## src/rtl/fifo_write_arbiter.sv

```systemverilog
// Round-robin arbiter sharing one FIFO write port among NREQ producers.
// Grants bounded bursts, registers write data and throttles on FIFO full flags.
module fifo_write_arbiter #(
  parameter int unsigned NREQ      = 4,
  parameter int unsigned DWIDTH    = 32,
  parameter int unsigned MAX_BURST = 4
) (
  input  logic                   clk,
  input  logic                   reset,
  input  logic [NREQ-1:0]        req_valid,
  input  logic [NREQ*DWIDTH-1:0] req_data,
  output logic [NREQ-1:0]        req_ack,
  output logic [NREQ-1:0]        grant,
  input  logic                   fifo_almost_full,
  input  logic                   fifo_full,
  output logic                   fifo_wr_en,
  output logic [DWIDTH-1:0]      fifo_din,
  output logic                   busy
);

  localparam int unsigned IW = (NREQ > 1) ? $clog2(NREQ) : 1;
  localparam int unsigned CW = $clog2(MAX_BURST + 1);
  localparam logic [CW-1:0] MaxCnt = CW'(MAX_BURST);
  localparam logic [IW-1:0] LastRst = IW'(NREQ - 1);

  typedef enum logic [2:0] {
    StIdle  = 3'b001,
    StBurst = 3'b010,
    StStall = 3'b100
  } state_e;

  state_e              state_q, state_d;
  logic [NREQ-1:0]     grant_q, grant_d;
  logic [IW-1:0]       last_q, last_d;
  logic [CW-1:0]       cnt_q, cnt_d;
  logic                wr_q, wr_d;
  logic [DWIDTH-1:0]   din_q, din_d;
  logic                busy_q, busy_d;

  logic                block;
  logic                pick_found;
  logic [IW-1:0]       pick_idx;
  logic [DWIDTH-1:0]   data_arr [NREQ];
  logic [DWIDTH-1:0]   g_data;
  logic                g_valid;
  logic [CW-1:0]       cnt_inc;

  // Second term: a write already registered will consume the last free slot.
  assign block   = fifo_full | (fifo_almost_full & wr_q);
  assign g_data  = data_arr[last_q];
  assign g_valid = req_valid[last_q];
  assign cnt_inc = cnt_q + CW'(1);

  always_comb begin
    for (int i = 0; i < int'(NREQ); i++) begin
      data_arr[i] = req_data[i*DWIDTH +: DWIDTH];
    end
  end

  // Search starts just after the most recent grant and wraps.
  always_comb begin
    int unsigned  cand;
    logic [IW-1:0] cand_idx;
    pick_found = 1'b0;
    pick_idx   = '0;
    for (int unsigned k = 1; k <= NREQ; k++) begin
      cand     = (32'(last_q) + k) % NREQ;
      cand_idx = cand[IW-1:0];
      if (!pick_found && req_valid[cand_idx]) begin
        pick_found = 1'b1;
        pick_idx   = cand_idx;
      end
    end
  end

  always_comb begin
    state_d = state_q;
    grant_d = grant_q;
    last_d  = last_q;
    cnt_d   = cnt_q;
    wr_d    = 1'b0;
    din_d   = din_q;
    req_ack = '0;

    unique case (state_q)
      StIdle: begin
        grant_d = '0;
        if (pick_found && !block) begin
          grant_d = NREQ'(1) << pick_idx;
          last_d  = pick_idx;
          cnt_d   = '0;
          state_d = StBurst;
        end
      end
      StBurst: begin
        if (g_valid && !block) begin
          req_ack = NREQ'(1) << last_q;
          wr_d    = 1'b1;
          din_d   = g_data;
          cnt_d   = cnt_inc;
          if (cnt_inc == MaxCnt) begin
            state_d = StIdle;
            grant_d = '0;
          end
        end else if (!g_valid) begin
          state_d = StIdle;
          grant_d = '0;
        end else begin
          state_d = StStall;
        end
      end
      StStall: begin
        if (!block) begin
          if (g_valid) begin
            state_d = StBurst;
          end else begin
            state_d = StIdle;
            grant_d = '0;
          end
        end
      end
      default: begin
        state_d = StIdle;
        grant_d = '0;
        cnt_d   = '0;
      end
    endcase

    // The acknowledge is combinational, so it must be masked while in reset.
    if (reset) begin
      req_ack = '0;
    end
    busy_d = (state_d != StIdle);
  end

  always_ff @(posedge clk) begin
    if (reset) begin
      state_q <= StIdle;
      grant_q <= '0;
      last_q  <= LastRst;
      cnt_q   <= '0;
      wr_q    <= 1'b0;
      din_q   <= '0;
      busy_q  <= 1'b0;
    end else begin
      state_q <= state_d;
      grant_q <= grant_d;
      last_q  <= last_d;
      cnt_q   <= cnt_d;
      wr_q    <= wr_d;
      din_q   <= din_d;
      busy_q  <= busy_d;
    end
  end

  assign grant      = grant_q;
  assign fifo_wr_en = wr_q;
  assign fifo_din   = din_q;
  assign busy       = busy_q;

endmodule

```

## config.mk

```make
export PLATFORM = ihp-sg13g2
export DESIGN_NAME = fifo_write_arbiter
export DESIGN_NICKNAME = d
export VERILOG_FILES = /design/src/rtl/fifo_write_arbiter.sv
export SDC_FILE = /design/constraint.sdc
export NUM_CORES = 1
export LEC_CHECK = 0
export BUFFER_PORTS_ARGS = -buffer_cell sg13g2_buf_4
export CAP_MARGIN = 10
export CORE_UTILIZATION = 49
export CTS_BUF_LIST = sg13g2_buf_8
export CTS_CLUSTER_DIAMETER = 200
export DETAILED_ROUTE_END_ITERATION = 6
export PLACE_DENSITY = 0.84
export RECOVER_POWER = 50
export SKIP_CTS_REPAIR_TIMING = 1
export SYNTH_ARGS = -nofsm -noshare
export SYNTH_HDL_FRONTEND = slang
export SYNTH_SLANG_ARGS = --single-unit
```

## constraint.sdc

```tcl
create_clock -name clk -period 1.6 [get_ports clk]
set_input_delay 0.08 -clock clk [delete_from_list [all_inputs] [get_ports clk]]
set_output_delay 0.08 -clock clk [all_outputs]
set_load 0.005 [all_outputs]
```

==> impl_results.md, run 1 <==
* Hold Vio Cnt, Final at 0
* # port buffers at 177
* Synth Warn # at 1
* Total of fill cells in the finished design at around 490
* H-tree depth at 3
* Rows at 28
* Synth Flop Type: dfrbpq_1
* Routability cong. at 0.607
* Final Cycle Share at 0.882
* Setup TNS Final at 0 ns
* Min Clock Period, post-route at 1.41 ns
* Post-synthesis xor/xnor area fraction at 0
* Post-synthesis instance total at 288
* Power per cell area at 329 mW/mm^2
* Ratio of cells with drive above 1 in the final layout at 0.400
* First-pass GRT wire length at approximately 22000 um
* Area Overhead vs Synth at 54.4%
* Max-fanout violation count at 0
* Starting Density at 0.500
* CTS buffer count at 9
* CTS tree: built
* Worst Setup Start Kind: flop
* Ant diodes at 0
* Multi-input logic area at 0.00308 mm^2
* Sequential share of the synthesized area at 0.400
* Antenna violations before repair at 0
* Synthesized area per cell at 19.6 um^2
* Kind of critical path: flop to flop
* Slew @ Worst Pin at 0.434 ns
* Total track usage at 0.102
* DR WL/cell at approximately 28 um
* Num tapcells at 0
* Final Max Slew Viols at 0
* Largest stage delay on the critical path at 0.23 ns
* Worst Skew at 0.00337 ns
* Status: completed
* Drt drc at 0
* Overall routed net length at 15000 um
* CP max FO at 6
* # setup viols final at 0
* CP Data Arrival Time at 1.45 ns
* RSZ-0062 raised after global routing: no
* Most used routing layer: Metal2
* DRT Pass-1 Iters at 4
* DIE WIDTH at 142 um
* Post-synthesis register bit count at 46
* Root Buffer: buf_8
* Slowest cell on the critical path: dfrbpq_1
* Utilization after layout at 0.772
* Final net count at 666
* Max VDD drop at 7770 uV
* Metal4 Use GR at 0.000231
* Simple-Gate Fraction of Synth Area at 0.194
* Register area at between 0.002 and 0.0025 mm^2
* GR Util Metal3 at 0.143
* Critical Path, Cell by Cell: nor2b_1 > nand2_1 > nor3_2 > buf_1 > buf_2 > nand2_2 > a21oi_2
* Post-route ant nets at 0
* Post-DP HPWL at about 13000 um
* Largest family of logic cells by synthesized area: multiplexers
* Clock Path Buffers at 2
* GR Overflow Total at 0
* GRT Metal2 Usage at 0.283
* Vias in the first global route at a little over 3000
* Via/cell ratio at 5.38
* Largest net degree at the start of global routing at 9
* Slew margin rel. at 0.827
* Leakage at 231 nW
* Mux cell area share after synthesis at 0.230
* Clock transition at the registers of the reported paths at 0.03 ns
* Synth cell types at 33
* Worst-Skew Late Latency at between 0.15 and 0.2 ns
* Worst Setup End Kind: flop
* Top-Level Pins at 178
* Max-Cap Viols at 0
* Core Area at 0.0113 mm^2
* Die height at 142 um
* Via Count at 2853
* Worst hold path type: input pin to flop
* Clk sink count at 46
* Req. time, crit path at 1.64 ns
* DRT iter0 DRCs at 170
* Die Area at between 0.02 and 0.025 mm^2
* Fmax at between 700 and 800 MHz
* Post-synthesis compound-gate area fraction at 0.123
* Synth Cell Area at 0.00564 mm^2
[sequential cells by signal, indices dropped and copies added, names as in the netlist]
register / cells
cnt_q: 3
grant: 4
state_q: 3
last_q: 2
fifo_wr_en: 1
busy: 1
fifo_din: 32
[layout by cell type, fill, tap and decap left out, drive strengths merged, types with 10 or more instances in the layout]
| cell | instances |
|---|---|
| nor2 | 12 |
| tiehi | 46 |
| dfrbpq | 46 |
| dlygate4sd2 | 34 |
| mux4 | 33 |
| o21ai | 11 |
| nand2 | 69 |
| inv | 12 |
| buf | 181 |
| a21oi | 42 |
| nand2b | 10 |
[synthesized netlist by cell type (5+ instances only)]
| cell | count | area (um^2) |
|---|---|---|
| dfrbpq_1 | 46 | 2250 |
| nand2_1 | 39 | 283 |
| mux4_1 | 33 | 1260 |
| a21oi_2 | 30 | 435 |
| nand2_2 | 30 | 327 |
| buf_1 | 14 | 102 |
| a21oi_1 | 12 | 109 |
| nor2_1 | 12 | 87.1 |
| o21ai_1 | 11 | 99.8 |
| nand2b_1 | 10 | 90.7 |
| inv_1 | 9 | 49.0 |
| nor2b_1 | 5 | 45.4 |
[cell type report]
cell class / instances / area share
sequential: 46 / 0.259
inverter: 10 / 0.00646
timing repair buffer: 206 / 0.316
clock inverter: 2 / 0.00125
multi-input combinational: 211 / 0.354
tie: 46 / 0.0384
clock buffer: 9 / 0.0244
[power breakdown]
part | internal, mW | switching, mW | total, mW
combinational | 0.372 | 0.204 | 0.576
sequential | 1.58 | 0.0121 | 1.59
clock | 0.417 | 0.279 | 0.696
[layer usage]
layer / wire length, um / vias up
Metal5: 0 / -
Metal4: 352 / 0
Metal3: 6050 / 56
Metal2: 8620 / 1254
Metal1: - / 1543
[worst max-delay path: cells and delay by family (launching register included)]
| kind | cells | cell delay [ns] |
|---|---|---|
| buffers and inverters | 2 | 0.33 |
| flip-flops | 1 | 0.23 |
| AND/OR/NAND/NOR | 4 | 0.66 |
| AO/OA/AOI/OAI | 1 | 0.07 |
[cell families (layout without fill, tap and decap cells)]
kind of cell / after synthesis / count (layout)
simple gates: 119 / 119
compound gates: 57 / 57
flops: 46 / 46
mux: 35 / 35
buf+inv: 30 / 227
other cells: 1 / 46
[stage by stage]
| step | cell area, um^2 | hold WS, ns | worst slack [ns] | total power [mW] | instances |
|---|---|---|---|---|---|
| 6_report | 8700 | 0.0858 | 0.189 | 2.86 | 530 |
| 3_3_place_gp | 8510 | 0.270 | 0.271 | 2.16 | 519 |
| 5_1_grt | 8700 | 0.0831 | 0.0319 | 2.96 | 530 |
| 2_1_floorplan | 5960 | 0.235 | 0.411 | 1.94 | 333 |
| 4_1_cts | 8730 | 0.0817 | 0.186 | 2.88 | 530 |
| 3_5_place_dp | 8510 | 0.266 | 0.200 | 2.18 | 519 |
[final timing paths]
path	slack, ns	cells after the start	start	end
hold / removal	0.09	2	reset	fifo_wr_en
setup / recovery	0.19	7	state_q[1]	fifo_din[12]
hold reg to reg	0.30	2	fifo_din[16]	fifo_din[16]
setup reg to reg	0.19	7	state_q[1]	fifo_din[12]
Power figures use the tool's default switching activity.
==> run 2: changes to the inputs <==
==> constraint.sdc (replaced) <==
create_clock -name clk -period 1.6 [get_ports clk]
set_input_delay 0.32 -clock clk [delete_from_list [all_inputs] [get_ports clk]]
set_output_delay 0.32 -clock clk [all_outputs]
set_load 0.005 [all_outputs]
==> impl_results.md, run 2 (synthesis results as in run 1) <==
* # setup viols final at 0
* CP max FO at 5
* Status: completed
* Min Clock Period, post-route at 1.47 ns
* CTS tree: built
* Largest stage delay on the critical path at 0.23 ns
* Worst Setup Start Kind: flop
* Max-Cap Viols at 0
* Setup TNS Final at 0 ns
* Hold endpoint: grant[0]
* Sequential Power Share at 0.554
* Worst Hold Depth at 2
* Post-route ant nets at 0
* Placed Area at 0.00854 mm^2
* Kind of critical path: flop to primary output
* Fmax at 681 MHz
* Critical Path, Cell by Cell: mux4_1 > nand4_1 > buf_2 > nor4_1 > buf_4
* Final net count at 669
* Overall routed net length at 15300 um
* CTS buffer count at 9
* Antenna violations before repair at 0
* Area Overhead vs Synth at 55.3%
* # port buffers at 177
* Req. time, crit path at about 1.3 ns
* DR WL/cell at roughly 29 um
* Max reg flops at 32
* Slowest cell on the critical path: mux4_1
* H-tree depth at 3
* Largest net degree at the start of global routing at 9
* DIE WIDTH at roughly 140 um
* Max VDD drop at about 3200 uV
* Fin worst setup slack at 0.133 ns
* Die height at approximately 140 um
* Slew @ Worst Pin at 0.390 ns
* Total of fill cells in the finished design at 480
* Post-Place Setup Slack at around 0.045 ns
* First-pass GRT wire length at 23200 um
* Clk sink count at 46
* Register area at 0.00225 mm^2
* Post-DP HPWL at about 13000 um
* Final Cycle Share at 0.917
* Worst Setup End Kind: primary output
* Switching share of power at 0.173
* Top-Level Pins at approximately 180
* Max-fanout violation count at 0
* Reg2reg start: last_q[1]
* Total track usage at 0.104
* Rows at 28
* Hold path start: grant[0]
* Int Power at 2.37 mW
* DRT iter0 DRCs at 178
* Worst hold path type: flop to flop
* Ant diodes at 0
* Multi-input logic area at between 0.003 and 0.004 mm^2
* Worst Skew at 0.00285 ns
* Utilization after layout at 0.776
* Root Buffer: buf_8
* Clock transition at the registers of the reported paths at about 0.03 ns
* Net Sw Power at 496 uW
* DRT Pass-1 Iters at 4
* Most frequent cells in the layout: buf_4 (139), dfrbpq_1 (46), tiehi (46)
* Routability cong. at 0.617
* Power per cell area at 327 mW/mm^2
* CP Data Arrival Time at 1.15 ns
* Core Area at 0.0113 mm^2
* Worst-Skew Late Latency at 0.17 ns
* Final Max Slew Viols at 0
* Num tapcells at 0
* GR Overflow Total at 0
* Clk network pwr share at 0.242
* Via Count at 2869
* Vias in the first global route at ~3200
* Worst r2r dst: fifo_din[14]
* Leakage at between 200 and 250 nW
* R2R cell count at 5
* Slew margin rel. at 0.845
* Hold Vio Cnt, Final at 0
* Flop2flop setup slack at ~0.15 ns
* Combinational Power Share at 0.204
* Starting Density at 0.500
* Via/cell ratio at ~5.4
* Ratio of cells with drive above 1 in the final layout at 0.407
* Post-route cell area at 0.00875 mm^2
* Clock Path Buffers at 2
* Die Area at around 0.02 mm^2
* Drt drc at 0
* Commonest non-fill, non-tap cell in the layout: buf_4
-- run 2: changes by cell type in the layout (fill, tap and decap cells not counted) --
cell           previous run  this run
buf_1                    31        28
nor2b_1                   5         4
dlygate4sd2_1            34        36
buf_2                     2         6
nor2b_2                   0         1
-- run 2: area by class of cell --
type	instances	area share
Sequential cell	46	0.258
Clock buffer	9	0.0243
Tie cell	46	0.0382
Multi-Input combinational cell	211	0.353
Timing Repair Buffer	209	0.320
Inverter	10	0.00643
Clock inverter	2	0.00124
-- run 2: critical path: cells and delay by family, from the launching register on --
family,cells,cell delay [ns]
buffers and inverters,2,0.28
and+or+nand+nor,2,0.27
muxes,1,0.23
DFF,1,0.20
-- run 2: power groups by stage --
| stage | sequential, mW | combinational (mW) | clock (mW) |
|---|---|---|---|
| 3_5_place_dp | 1.60 | 0.582 | 0 |
| 2_1_floorplan | 1.60 | 0.342 | 0 |
| 5_1_grt | 1.59 | 0.619 | 0.750 |
| 6_report | 1.59 | 0.583 | 0.692 |
| 3_3_place_gp | 1.60 | 0.571 | 0 |
| 4_1_cts | 1.59 | 0.583 | 0.710 |
-- run 2: worst max-delay path by stage --
stage / start / endpoint / slack [ns] / depth (start not counted)
after detailed placement: req_valid[1] / req_ack[1] / 0.05 / 5
final: last_q[1] / req_ack[1] / 0.13 / 5
after global placement: req_valid[1] / req_ack[3] / 0.08 / 5
after floorplan: req_valid[1] / req_ack[1] / 0.29 / 5
after CTS: state_q[1] / req_ack[1] / -0.04 / 4
after global routing: state_q[1] / req_ack[3] / -0.01 / 5
-- run 2: stage by stage --
stage | power (mW) | hold slack, ns | cells
after floorplan | 1.94 | 0.284 | 333
after global placement | 2.17 | 0.292 | 520
after detailed placement | 2.18 | 0.294 | 520
after CTS | 2.88 | 0.302 | 531
after global routing | 2.96 | 0.304 | 533
final | 2.86 | 0.294 | 533
-- run 2: layer usage --
layer   vias to the layer above  wire (um)  GRT usage
Metal1                     1548          -          -
Metal2                     1274       8770      0.283
Metal3                       47       6310      0.150
Metal4                        0        201          0
Metal5                        -          0          0
==> run 3: changes to the inputs <==
--- a/config.mk
+++ b/config.mk
@@ -7,11 +7,12 @@
 export LEC_CHECK = 0
 export BUFFER_PORTS_ARGS = -buffer_cell sg13g2_buf_4
 export CAP_MARGIN = 10
-export CORE_UTILIZATION = 49
+export CORE_UTILIZATION = 44
 export CTS_BUF_LIST = sg13g2_buf_8
 export CTS_CLUSTER_DIAMETER = 200
 export DETAILED_ROUTE_END_ITERATION = 6
-export PLACE_DENSITY = 0.84
+export MAX_ROUTING_LAYER = Metal4
+export PLACE_DENSITY = 0.79
 export RECOVER_POWER = 50
 export SKIP_CTS_REPAIR_TIMING = 1
 export SYNTH_ARGS = -nofsm -noshare
==> constraint.sdc (replaced) <==
create_clock -name clk -period 1.2 [get_ports clk]
set_input_delay 0.24 -clock clk [delete_from_list [all_inputs] [get_ports clk]]
set_output_delay 0.24 -clock clk [all_outputs]
set_load 0.005 [all_outputs]
==> impl_results.md, run 3 (synthesis results as in run 1) <==
* Int Power at between 3 and 4 mW
* Slew margin rel. at 0.902
* CTS tree: built
* First-pass GRT wire length at 23000 um
* Core Area at 0.0124 mm^2
* DRT iter0 DRCs at 198
* Largest stage delay on the critical path at 0.22 ns
* Area Overhead vs Synth at 63.7%
* Max VDD drop at 5190 uV
* Switching share of power at 0.173
* GR Overflow Total at 0
* CP max FO at 4
* Fin worst setup slack at -0.164 ns
* Ratio of cells with drive above 1 in the final layout at 0.461
* Utilization after layout at 0.746
* Via Count at just under 3000
* Violated checks: negative setup slack
* Drt drc at 0
* Sequential Power Share at 0.548
* Worst-Skew Late Latency at ~0.17 ns
* R2R cell count at 8
* Post-route ant nets at 0
* Combinational Power Share at 0.212
* Num tapcells at 0
* Final Max Slew Viols at 0
* Worst r2r dst: fifo_din[23]
* Worst Setup End Kind: primary output
* Via/cell ratio at 5.23
* Final Cycle Share at 1.14
* Flop2flop setup slack at -0.01 ns
* Leakage at 282 nW
* Overall routed net length at 15300 um
* Most frequent cells in the layout: buf_4 (159), tiehi (46), dfrbpq_1 (45)
* Worst hold path type: input pin to flop
* Clk network pwr share at 0.239
* DIE WIDTH at 148 um
* CP bufs+invs at 2
* Max-fanout violation count at 0
* Kind of critical path: flop to primary output
* DR WL/cell at around 27 um
* Reg2reg start: last_q[1]
* DRT Pass-1 Iters at 4
* Hold Vio Cnt, Final at 0
* Clock Path Buffers at 2
* Root Buffer: buf_8
* Die height at 148 um
* Worst Hold Depth at 2
* # setup viols final at 9
* Commonest non-fill, non-tap cell in the layout: buf_4
* Vias in the first global route at 3232
* Starting Density at 0.456
* Post-DP HPWL at 13500 um
* Total track usage at 0.131
* Die Area at about 0.022 mm^2
* Cell family contributing the most delay on the critical path: buffers and inverters
* Rows at 29
* Top-Level Pins at 178
* Routability cong. at 0.756
* Status: finished, violations left
* # port buffers at 177
* Ant diodes at 0
* Largest net degree at the start of global routing at 9
* Req. time, crit path at 0.96 ns
* CTS buffer count at 9
* Worst Setup Start Kind: flop
* Slew @ Worst Pin at 0.245 ns
* Worst Skew at 0.00219 ns
* Hold endpoint: cnt_q[2]
* Antenna violations before repair at 0
* Power per cell area at 418 mW/mm^2
* Critical Path, Cell by Cell: mux4_1 > nand4_1 > buf_2 > nor4_2 > buf_4
* Fmax at 733 MHz
* Final net count at 700
* Max reg flops at 32
* Placed Area at ~0.0089 mm^2
* Hold path start: reset
* Max-Cap Viols at 0
* RSZ-0062 raised after global routing: yes
* Net Sw Power at 669 uW
* Clk sink count at 46
* Clock transition at the registers of the reported paths at 0.03 ns
* H-tree depth at 3
* Post-route cell area at ~0.009 mm^2
* Slowest cell on the critical path: mux4_1
* Min Clock Period, post-route at between 1 and 1.5 ns
* CP Data Arrival Time at approximately 1.1 ns
-- run 3: cell types whose count changed in the layout (fill, tap and decap cells not counted), sizes merged --
cell         delta
buf            +43
dlygate4sd2    -12
-- run 3: metrics by stage --
| stage | worst slack [ns] | hold slack [ns] | instances | setup TNS [ns] | power, mW |
|---|---|---|---|---|---|
| finish | -0.164 | 0.228 | 564 | -0.642 | 3.86 |
| global route | -0.248 | 0.221 | 564 | -2.34 | 4.00 |
| CTS | -0.242 | 0.226 | 558 | -1.70 | 3.87 |
| detailed placement | -0.126 | 0.298 | 547 | -2.77 | 2.94 |
| global placement | -0.0795 | 0.293 | 547 | -1.33 | 2.92 |
| floorplan | 0.0106 | 0.284 | 333 | 0 | 2.59 |
-- run 3: how the worst max path moves through the flow --
stage | startpoint | endpoint | slack (ns) | depth (start not counted)
after floorplan | last_q[1] | fifo_din[10] | 0.01 | 7
after global placement | req_valid[1] | req_ack[0] | -0.08 | 7
after detailed placement | req_valid[1] | req_ack[0] | -0.13 | 7
after CTS | last_q[1] | req_ack[0] | -0.24 | 6
after global routing | last_q[1] | req_ack[2] | -0.25 | 5
final | last_q[1] | req_ack[3] | -0.16 | 5
-- run 3: area by class of cell --
class	instances	area, um^2
multi-input combinational	211	3130
fill	537	3140
timing repair buffer	240	3220
inverter	10	56.2
sequential	46	2260
clock buffer	9	212
tie	46	334
clock inverter	2	10.9
-- run 3: worst reg2reg max path, stage delays in order, from the launching register on --
cell and delay, ns:
dfrbpq_2 0.19, mux4_1 0.22, nand4_1 0.15, buf_2 0.14
buf_1 0.09, buf_8 0.08, buf_2 0.09, nand2_1 0.06
a21oi_2 0.06
-- run 3: per-layer routing --
| layer | track usage | wire (um) |
|---|---|---|
| Metal2 | 0.252 | 8660 |
| Metal3 | 0.139 | 6430 |
| Metal4 | 0.00105 | 236 |
| Metal5 | - | 0 |
-- run 3: power groups by stage --
stage,Clock (mW),Combinational [mW],Sequential [mW]
finish,0.923,0.818,2.11
global route,1.01,0.870,2.11
CTS,0.946,0.809,2.11
detailed placement,0,0.807,2.13
global placement,0,0.791,2.13
floorplan,0,0.459,2.13
